File: src/rtl/tune_ctrl_if.sv
// Configuration/datapath bundle for the tuning controller.
// master drives configuration and strobes; slave returns committed NCO settings.
interface tune_ctrl_if;
  logic        cfg_valid;
  logic [15:0] cfg_word;
  logic        sample_tick;
  logic        scan_en;
  logic [15:0] scan_step;
  logic [7:0]  dwell;
  logic [15:0] phase_inc;
  logic [1:0]  gain;
  logic        busy;
  logic        update;

  modport master (
    output cfg_valid, cfg_word, sample_tick, scan_en, scan_step, dwell,
    input  phase_inc, gain, busy, update
  );

  modport slave (
    input  cfg_valid, cfg_word, sample_tick, scan_en, scan_step, dwell,
    output phase_inc, gain, busy, update
  );
endinterface

File: src/rtl/tune_ctrl.sv
// Tuning controller: holds host configuration words until a sample-tick boundary,
// and runs an autonomous band scan of the phase increment when no host word is pending.
module tune_ctrl #(
  parameter logic [15:0] SCAN_LO   = 16'h0400,
  parameter logic [15:0] SCAN_HI   = 16'h1000,
  parameter logic [15:0] RST_PHASE = 16'h0988
) (
  input  logic         CLK,
  input  logic         RSTb,
  tune_ctrl_if.slave   bus
);

  typedef enum logic [1:0] {
    IDLE = 2'd0,
    PEND = 2'd1,
    SCAN = 2'd2
  } state_t;

  state_t      state_q;
  logic [15:0] phase_q;
  logic [1:0]  gain_q;
  logic [15:0] pend_q;
  logic        busy_q;
  logic        update_q;
  logic [7:0]  dwell_cnt_q;

  logic [16:0] scan_sum_d;
  logic [15:0] scan_next_d;

  // Next scan channel: anything outside [SCAN_LO, SCAN_HI] restarts the band at SCAN_LO.
  always_comb begin
    scan_sum_d  = {1'b0, phase_q} + {1'b0, bus.scan_step};
    scan_next_d = scan_sum_d[15:0];
    if ((scan_sum_d > {1'b0, SCAN_HI}) || (scan_sum_d < {1'b0, SCAN_LO})) begin
      scan_next_d = SCAN_LO;
    end else begin
      scan_next_d = scan_sum_d[15:0];
    end
  end

  // Control FSM; a new host word always wins over a same-cycle tick.
  always_ff @(posedge CLK or negedge RSTb) begin
    if (!RSTb) begin
      state_q     <= IDLE;
      phase_q     <= RST_PHASE;
      gain_q      <= 2'b00;
      pend_q      <= 16'h0000;
      busy_q      <= 1'b0;
      update_q    <= 1'b0;
      dwell_cnt_q <= 8'd0;
    end else begin
      update_q <= 1'b0;
      if (bus.cfg_valid) begin
        pend_q  <= bus.cfg_word;
        busy_q  <= 1'b1;
        state_q <= PEND;
      end else begin
        case (state_q)
          IDLE: begin
            if (bus.scan_en) begin
              state_q <= SCAN;
            end else begin
              state_q <= IDLE;
            end
          end
          PEND: begin
            if (bus.sample_tick) begin
              phase_q     <= pend_q;
              gain_q      <= pend_q[1:0];
              busy_q      <= 1'b0;
              dwell_cnt_q <= 8'd0;
              update_q    <= 1'b1;
              state_q     <= bus.scan_en ? SCAN : IDLE;
            end else begin
              state_q <= PEND;
            end
          end
          SCAN: begin
            if (!bus.scan_en) begin
              dwell_cnt_q <= 8'd0;
              state_q     <= IDLE;
            end else if (bus.sample_tick) begin
              if (dwell_cnt_q == bus.dwell) begin
                phase_q     <= scan_next_d;
                dwell_cnt_q <= 8'd0;
                update_q    <= 1'b1;
              end else begin
                dwell_cnt_q <= dwell_cnt_q + 8'd1;
              end
            end else begin
              state_q <= SCAN;
            end
          end
          default: begin
            state_q     <= IDLE;
            busy_q      <= 1'b0;
            dwell_cnt_q <= 8'd0;
          end
        endcase
      end
    end
  end

  assign bus.phase_inc = phase_q;
  assign bus.gain      = gain_q;
  assign bus.busy      = busy_q;
  assign bus.update    = update_q;

endmodule

File: src/flat_wrapper.sv
// flat-port wrapper written by rule: the top's interface ports become plain ports
module tune_ctrl_flat 
#(
  parameter logic [15:0] SCAN_LO   = 16'h0400,
  parameter logic [15:0] SCAN_HI   = 16'h1000,
  parameter logic [15:0] RST_PHASE = 16'h0988
)
  (CLK, RSTb, bus_cfg_valid, bus_cfg_word, bus_sample_tick, bus_scan_en, bus_scan_step, bus_dwell, bus_phase_inc, bus_gain, bus_busy, bus_update);
  tune_ctrl_if bus_i ();
  input  logic CLK;
  input  logic RSTb;
  input wire logic [$bits(bus_i.cfg_valid)-1:0] bus_cfg_valid;
  input wire logic [$bits(bus_i.cfg_word)-1:0] bus_cfg_word;
  input wire logic [$bits(bus_i.sample_tick)-1:0] bus_sample_tick;
  input wire logic [$bits(bus_i.scan_en)-1:0] bus_scan_en;
  input wire logic [$bits(bus_i.scan_step)-1:0] bus_scan_step;
  input wire logic [$bits(bus_i.dwell)-1:0] bus_dwell;
  output wire logic [$bits(bus_i.phase_inc)-1:0] bus_phase_inc;
  output wire logic [$bits(bus_i.gain)-1:0] bus_gain;
  output wire logic [$bits(bus_i.busy)-1:0] bus_busy;
  output wire logic [$bits(bus_i.update)-1:0] bus_update;
  assign bus_i.cfg_valid = bus_cfg_valid;
  assign bus_i.cfg_word = bus_cfg_word;
  assign bus_i.sample_tick = bus_sample_tick;
  assign bus_i.scan_en = bus_scan_en;
  assign bus_i.scan_step = bus_scan_step;
  assign bus_i.dwell = bus_dwell;
  assign bus_phase_inc = bus_i.phase_inc;
  assign bus_gain = bus_i.gain;
  assign bus_busy = bus_i.busy;
  assign bus_update = bus_i.update;
  tune_ctrl #(.SCAN_LO(SCAN_LO), .SCAN_HI(SCAN_HI), .RST_PHASE(RST_PHASE)) u_core (.CLK(CLK), .RSTb(RSTb), .bus(bus_i));
endmodule
File: config.mk
export PLATFORM = ihp-sg13g2
export DESIGN_NAME = tune_ctrl_flat
export DESIGN_NICKNAME = d
export VERILOG_FILES = /design/src/rtl/tune_ctrl_if.sv /design/src/rtl/tune_ctrl.sv /design/src/flat_wrapper.sv
export SDC_FILE = /design/constraint.sdc
export NUM_CORES = 1
export LEC_CHECK = 0
export BUFFER_PORTS_ARGS = -buffer_cell sg13g2_buf_2
export CAP_MARGIN = 0
export CORE_ASPECT_RATIO = 1.1
export CORE_MARGIN = 20
export CORE_UTILIZATION = 57
export CTS_CLUSTER_SIZE = 6
export DETAILED_ROUTE_END_ITERATION = 10
export PLACE_DENSITY = 0.82
export SLEW_MARGIN = 25
export SYNTH_ARGS = -nofsm -noshare
export SYNTH_HDL_FRONTEND = slang
export SYNTH_SLANG_ARGS = --single-unit
File: constraint.sdc
create_clock -name CLK -period 2.9 [get_ports CLK]
set_input_delay 0.725 -clock CLK [delete_from_list [all_inputs] [get_ports CLK]]
set_output_delay 0.725 -clock CLK [all_outputs]
set_load 0.02 [all_outputs]
==> flow_summary.ini, run 1 <==
[outcome]
status = complete, no violations

[synth]
syn_area_per_cell_um2 = 15.1
synth_cell_types = 29
yosysWarningCount = 1
syn_inst = 371
synth_seq_cells = 46
synth_area_um2 = 5590
synth-seq-area-share = 0.403
synth_top_area_cell = dfrbpq_1
synth_area_leaders = dfrbpq_1, mux2_1, o21ai_1, a21oi_1, xnor2_1
post-synth-top-area-fraction = 0.403
syn_nets = 416

[pwr]
p_leak_nw = 216
irDropWorstVdd_uv = 8330
power_density_nw_per_um2 = 282

[detailed_routing]
drt-initial-drc-count = 175
drc = 0
postRouteAntennaNets = 0
avgViaCountPerCell = 6.40
vias = 2881
wl_um = 11000
drt-pass1-iter-count = 4
avgRoutedWirePerCell_um = 24.4

[floorplan]
start_util = 0.604
fp-row-count = 26
fp.dieW_um = 134
die_h_um = 144
n_tap_cell = 0
ioPinCount = 65
fp.coreArea_um2 = 9250
die_area_um2 = 19300

[timing]
maxSlewViolCount = 0
drv_fanout = 0
min_period_ps = 2590
fin_skew_ps = 5.41
fmax_ghz = 0.386
setup_violations = 0
rsz0062_at_grt = false
worst_pin_slew_ps = 355
slew_headroom = 0.858
hold_violations = 0
tns_ps = 0
fin_crit_sh = 0.893
worst_slack_ps = 310

[layout]
final_common_cell = buf_2
antenna_cells = 0
area_growth_pct = 12.5
drive_above_1_share = 0.173
layout_common_cells = buf_2, dfrbpq_1, o21ai_1
nNetsFinal = 495

[grt]
grt_max_degree = 9
grt_pass1_vias = 2856
grt.overflow.total = 0
grt.total_usage = 0.0809
antenna_found_initial = 0
grt_pass1_wl_um = 17600

[worst_setup_path]
worstSetupPathType = in -> reg
cpMaxStageDelayCell = a22oi_1
critPathTopFamily = compound AO/OA/AOI/OAI gates
cp.arrival_ps = 2700
critPathBufInv = 2
worstPathCellList = buf_2, a22oi_1, nor4_2, or2_1, a22oi_1, a221oi_1, or3_1, a21oi_1, a22oi_1, buf_2, a21oi_1, or2_1
cp-end-kind = flop
required_ps = 3010
cp_slowest_stage_delay_ps = 270
worstPathMaxFanout = 7
cp_common_cell = a22oi_1
start_kind = primary input

[clock_tree]
holdBufCountCts = 0
cts_tree = done
cts_root_buf = buf_4
cts.clk_slew.worst_paths_ps = 40
htree_num_levels = 3
cts_setup_buffers = 0
numCtsBuffers = 9
cts_resized = 0
clock_latency_ps = 230
clock_sinks = 46
clock_path_buffers = 2

[place]
dp_slack_ps = 116
portBuffers = 64
gp_congestion = 0.542
hpwl_um = 8960

[hold_path]
hold_path_class = reg -> reg

[job]
cap_violations = 0
-- cell usage after synthesis --
cell	n
a21o_1	4
a21oi_1	30
a221oi_1	9
a22oi_1	12
and2_1	10
and3_1	4
and4_1	3
buf_1	9
buf_4	1
buf_8	3
dfrbpq_1	46
inv_1	23
mux2_1	21
nand2_1	28
nand2b_1	12
nand3_1	21
nand3b_1	5
nand4_1	4
nor2_1	27
nor2b_1	5
nor3_1	10
nor4_1	4
nor4_2	2
o21ai_1	36
or2_1	10
or3_1	2
or4_1	3
xnor2_1	15
xor2_1	12
-- stage by stage --
stage | total power, mW | hold slack (ps) | util | instance area, um2 | std cells
4_1_cts | 1.78 | 318 | 0.680 | 6290 | 450
2_1_floorplan | 1.38 | 280 | - | 5590 | 371
6_report | 1.77 | 314 | 0.680 | 6290 | 450
5_1_grt | 1.85 | 328 | 0.680 | 6290 | 450
3_3_place_gp | 1.51 | 285 | 0.665 | 6150 | 439
3_5_place_dp | 1.53 | 303 | 0.665 | 6150 | 439
-- layer usage --
metal | global-route usage | up-vias | routed length [um]
Metal5 | 0 | - | 0
Metal4 | 0 | 0 | 277
Metal3 | 0.117 | 65 | 4640
Metal2 | 0.221 | 1309 | 6040
Metal1 | - | 1507 | -
-- power by group --
part / total, mW / internal, mW / switching [mW]
clock: 0.250 / 0.116 / 0.134
sequential: 1.02 / 0.954 / 0.0615
combinational: 0.508 / 0.218 / 0.290
-- final timing paths --
path	from	to	slack, ps	cells after the start
max in group asynchronous	RSTb	u_core.pend_q[3]	1460	4
min reg2reg	u_core.dwell_cnt_q[7]	u_core.dwell_cnt_q[7]	310	1
max reg2reg	u_core.bus.phase_inc[2]	u_core.bus.phase_inc[4]	570	12
max	bus_scan_step[1]	u_core.bus.phase_inc[4]	310	12
min	u_core.dwell_cnt_q[7]	u_core.dwell_cnt_q[7]	310	1
min in group asynchronous	RSTb	u_core.dwell_cnt_q[0]	740	1
-- worst reg2reg max path: cells and delay by family, from the launching register on --
family	cells	stage delay, ps
and+or+nand+nor	5	740
buffers and inverters	2	350
DFF	1	220
AOI/OAI and AO/OA	5	920
-- cells by family (layout without fill, tap and decap cells) --
group | count (synthesis) | in the layout | synth area share
AOI/OAI and AO/OA | 91 | 91 | 0.163
xor gates and xnor gates | 27 | 27 | 0.0702
buffers and inverters | 36 | 115 | 0.0494
DFF | 46 | 46 | 0.403
muxes | 21 | 21 | 0.0682
and+or+nand+nor | 150 | 150 | 0.246
-- final cells by class --
| type | instances | area [um2] |
|---|---|---|
| inverter | 23 | 125 |
| sequential | 46 | 2250 |
| timing repair buffer | 81 | 709 |
| clock buffer | 9 | 131 |
| fill | 471 | 2960 |
| clock inverter | 2 | 10.9 |
| multi-input combinational | 289 | 3060 |
-- state kept, by name, summed over array words and instances (netlist names) --
name,flops
u_core.bus.phase_inc,16
u_core.pend_q,16
u_core.dwell_cnt_q,8
u_core.bus.gain,2
u_core.state_q,2
u_core.bus.busy,1
u_core.bus.update,1
No activity file was read; power rests on OpenSTA's default activity.
==> inputs of run 2 (changes only) <==
--- a/config.mk
+++ b/config.mk
@@ -13,6 +13,7 @@
 export CTS_CLUSTER_SIZE = 6
 export DETAILED_ROUTE_END_ITERATION = 10
 export PLACE_DENSITY = 0.82
+export RECOVER_POWER = 100
 export SLEW_MARGIN = 25
 export SYNTH_ARGS = -nofsm -noshare
 export SYNTH_HDL_FRONTEND = slang
==> run 2 against run 1 <==
Effect of this change: fmax fell by 1.6%; largest cell class unchanged; clock power about the same; hold slack barely moved; first-iteration DRC count rose by 6.3%.
==> flow_summary.ini, run 2 (synthesis results as in run 1) <==
[grt]
grt_max_degree = 9
grt.overflow.total = 0
grt.total_usage = 0.0809
grt_pass1_wl_um = 17600
grt_pass1_vias = 2856
antenna_found_initial = 0

[worst_setup_path]
worstSetupPathType = in -> reg
required_ps = 3010
start_kind = primary input
worstPathMaxFanout = 7
cp.arrival_ps = 2740
cp-end-kind = flop

[clock_tree]
clock_sinks = 46
cts_resized = 0
cts_setup_buffers = 0
cts.clk_slew.worst_paths_ps = 40
clock_latency_ps = 230
holdBufCountCts = 0
cts_tree = done
cts_root_buf = buf_4
clock_path_buffers = 2
htree_num_levels = 3
numCtsBuffers = 9

[detailed_routing]
avgRoutedWirePerCell_um = 24.3
drt-initial-drc-count = 186
postRouteAntennaNets = 0
drt-pass1-iter-count = 4
drc = 0
vias = 2882
avgViaCountPerCell = 6.40
wl_um = 10900

[timing]
drv_fanout = 0
worst_slack_ps = 268
fmax_ghz = 0.380
fin_crit_sh = 0.908
slew_headroom = 0.858
rsz0062_at_grt = false
tns_ps = 0
worst_pin_slew_ps = 355
hold_violations = 0
maxSlewViolCount = 0
min_period_ps = 2630
fin_skew_ps = 5.36
setup_violations = 0

[layout]
fillers = 482
layout_common_cells = dfrbpq_1, buf_2, buf_1
drive_above_1_share = 0.118
multi_input_area_um2 = 3060
seq_area_um2 = 2250
antenna_cells = 0
nNetsFinal = 495
finish.utilization = 0.675
final_common_cell = dfrbpq_1
area_growth_pct = 11.7

[hold_path]
hold_path_class = reg -> reg

[floorplan]
n_tap_cell = 0
fp.dieW_um = 134
fp.coreArea_um2 = 9250
start_util = 0.604
fp-row-count = 26
ioPinCount = 65
die_area_um2 = 19300
die_h_um = 144

[place]
dp_slack_ps = 116
hpwl_um = 8960
gp_congestion = 0.542
portBuffers = 64

[pwr]
power_density_nw_per_um2 = 282
irDropWorstVdd_uv = 8330
p_leak_nw = 215
p_total_mw = 1.76

[outcome]
status = complete, no violations

[job]
cap_violations = 0
## run 2: cell types whose count changed in the layout (fill, tap and decap cells not counted)
cell	delta
buf_1	+25
buf_2	-25
## run 2: critical path: stages
cell	delay, ps
buf_1	120
a22oi_1	160
nor4_2	200
or2_1	210
a22oi_1	250
a221oi_1	250
or3_1	140
a21oi_1	90
a22oi_1	260
buf_2	180
a21oi_1	50
or2_1	110
## run 2: layer usage
layer	GRT usage	wire, um	vias to the layer above
Metal5	0	0	-
Metal4	0	284	0
Metal3	0.117	4620	66
Metal2	0.221	6040	1309
Metal1	-	-	1507
## run 2: cell type report
cell class / instances / area share
Sequential cell: 46 / 0.361
Timing Repair Buffer: 81 / 0.106
Clock buffer: 9 / 0.0209
Clock inverter: 2 / 0.00174
Multi-Input combinational cell: 289 / 0.490
Inverter: 23 / 0.0201
## run 2: report_power, final
group          internal, mW  switching (mW)
logic                 0.205           0.290
clock network         0.116           0.134
registers             0.954          0.0613
## run 2: worst paths after layout
path                                         startpoint                       to  slack (ps)  cells after the start
worst max register to register  u_core.bus.phase_inc[2]  u_core.bus.phase_inc[4]         590                     12
max in group asynchronous                          RSTb  u_core.bus.phase_inc[0]        1370                      4
worst min-delay path              u_core.dwell_cnt_q[7]    u_core.dwell_cnt_q[7]         310                      1
worst max-delay path                   bus_scan_step[1]  u_core.bus.phase_inc[4]         270                     12
worst min register to register    u_core.dwell_cnt_q[7]    u_core.dwell_cnt_q[7]         310                      1
min in group asynchronous                          RSTb    u_core.dwell_cnt_q[2]         820                      1
## run 2: through the flow
| step | hold WS [ps] | std cells | instance area (um2) |
|---|---|---|---|
| final | 314 | 450 | 6240 |
| after floorplan | 280 | 371 | 5590 |
| after detailed placement | 303 | 439 | 6150 |
| after global placement | 285 | 439 | 6150 |
| after CTS | 318 | 450 | 6290 |
| after global routing | 328 | 450 | 6240 |
==> inputs of run 3 (changes only) <==
--- a/config.mk
+++ b/config.mk
@@ -9,10 +9,10 @@
 export CAP_MARGIN = 0
 export CORE_ASPECT_RATIO = 1.1
 export CORE_MARGIN = 20
-export CORE_UTILIZATION = 57
+export CORE_UTILIZATION = 55
 export CTS_CLUSTER_SIZE = 6
 export DETAILED_ROUTE_END_ITERATION = 10
-export PLACE_DENSITY = 0.82
+export PLACE_DENSITY = 0.8
 export RECOVER_POWER = 100
 export SLEW_MARGIN = 25
 export SYNTH_ARGS = -nofsm -noshare
==> run 3 against run 2 <==
Effect of this change: worst setup slack gained 85 ps; core utilization shrank 3.4 points; flip-flop and latch count is the same; sequential power is essentially flat; fmax grew 3.3%; global-route usage shrank 0.40 points; via count shrank 1.3%; first-iteration DRC count grew 4.3%; clock power is essentially flat; critical path type unchanged; critical endpoint is now u_core.bus.phase_inc[1]; largest cell class unchanged.
==> flow_summary.ini, run 3 (synthesis results as in run 1) <==
[outcome]
status = complete, no violations

[grt]
grt.overflow.total = 0
grt_pass1_wl_um = 17400
use_metal3 = 0.111
use_metal4 = 0
grt_most_used_layer = Metal2
grt_max_degree = 9
antenna_found_initial = 0
grt.total_usage = 0.0768
metal2_usage = 0.206
grt_pass1_vias = 2839

[layout]
drive_above_1_share = 0.113
layoutNonFillerInstCount = 451
area_growth_pct = 11.8
postLayoutCellArea_um2 = 6250
final_common_cell = dfrbpq_1
antenna_cells = 0
nNetsFinal = 496
layout_common_cells = dfrbpq_1, buf_1, buf_2

[clock_tree]
clock_path_buffers = 2
cts.clk_slew.worst_paths_ps = 40
htree_num_levels = 3
cts_root_buf = buf_4
cts_setup_buffers = 0
clock_sinks = 46
numCtsBuffers = 9
clock_latency_ps = 230
holdBufCountCts = 0
cts_tree = done
cts_resized = 0

[timing]
tns_ps = 0
setup_violations = 0
min_period_ps = 2550
worst_pin_slew_ps = 374
fin_crit_sh = 0.878
slew_headroom = 0.851
fmax_ghz = 0.393
fin_hold_ws_ps = 306
hold_violations = 0
rsz0062_at_grt = false
fin_skew_ps = 5.44
maxSlewViolCount = 0
drv_fanout = 0

[worst_setup_path]
r2r_slack_ps = 610
worstPathMaxFanout = 8
worstSetupPathType = in -> reg
r2r_cells = 12
cp-end-kind = flop
reg2reg_to = u_core.bus.phase_inc[1]
start_kind = primary input
regToRegStartpoint = u_core.bus.phase_inc[2]
cp.arrival_ps = 2650
required_ps = 3010

[hold_path]
hold_path_class = reg -> reg
worstHoldStart = u_core.bus.busy
worstHoldPathCells = 2
hold_end = u_core.bus.busy

[pwr]
intPower_mw = 1.27
pwr-share-clk = 0.143
irDropWorstVdd_uv = 2040
power_frac_seq = 0.580
p_comb_frac = 0.277
power_density_nw_per_um2 = 280
p_total_mw = 1.75
switching_share = 0.272
netSwitchingPower_mw = 0.477
p_leak_nw = 241

[floorplan]
ioPinCount = 65
die_area_um2 = 19800
die_h_um = 146
fp-row-count = 27
fp.coreArea_um2 = 9750
start_util = 0.573
fp.dieW_um = 136
n_tap_cell = 0

[detailed_routing]
avgViaCountPerCell = 6.31
drc = 0
avgRoutedWirePerCell_um = 24.0
drt-initial-drc-count = 194
drt-pass1-iter-count = 4
wl_um = 10800
postRouteAntennaNets = 0
vias = 2844

[place]
gp_congestion = 0.522
post_dp_cell_area_um2 = 6150
dp.cells = 440
hpwl_um = 8890
portBuffers = 64

[job]
cap_violations = 0
==> run 3: changes by cell type in the layout (fill, tap and decap cells not counted) <==
cell   delta
buf_1     +3
buf_2     -2
==> run 3: power groups by stage <==
stage | Combinational [mW] | Sequential, mW | Clock, mW
floorplan | 0.343 | 1.03 | 0
global placement | 0.488 | 1.02 | 0
detailed placement | 0.498 | 1.03 | 0
CTS | 0.502 | 1.02 | 0.258
global route | 0.537 | 1.02 | 0.280
finish | 0.485 | 1.01 | 0.251
==> run 3: worst max-delay path by stage <==
stage | startpoint | endpoint | slack, ps | depth (start not counted)
2_1_floorplan | bus_scan_step[1] | u_core.bus.phase_inc[2] | 610 | 13
3_3_place_gp | bus_scan_step[1] | u_core.bus.phase_inc[1] | 250 | 12
3_5_place_dp | bus_scan_step[1] | u_core.bus.phase_inc[1] | 170 | 12
4_1_cts | bus_scan_step[1] | u_core.bus.phase_inc[1] | 420 | 12
5_1_grt | bus_scan_step[1] | u_core.bus.phase_inc[1] | 160 | 12
6_report | bus_scan_step[1] | u_core.bus.phase_inc[1] | 350 | 12
==> run 3: layout make-up <==
type | instances | area [um2]
inverters | 23 | 125
fillers | 540 | 3500
flip-flops and latches | 46 | 2250
clock inverters | 2 | 10.9
repair buffers | 82 | 668
multi-input cells | 289 | 3060
clock buffers | 9 | 131
==> run 3: through the flow <==
stage | util | worst slack, ps
2_1_floorplan | - | 606
3_3_place_gp | 0.631 | 250
3_5_place_dp | 0.631 | 171
4_1_cts | 0.645 | 423
5_1_grt | 0.641 | 163
6_report | 0.641 | 353
==> run 3: worst max-delay path: stages <==
cell and delay [ps]:
buf_1 110, a22oi_1 140, nor4_2 200, or2_1 210, a22oi_1 240, xnor2_1 200, xnor2_1 130, and4_1 190
a22oi_1 100, buf_1 160, or4_1 210, nand4_1 40
==> run 3: per-layer routing <==
metal	wire, um	share of wire
Metal2	5960	0.55
Metal3	4500	0.42
Metal4	359	0.033
Metal5	0	0
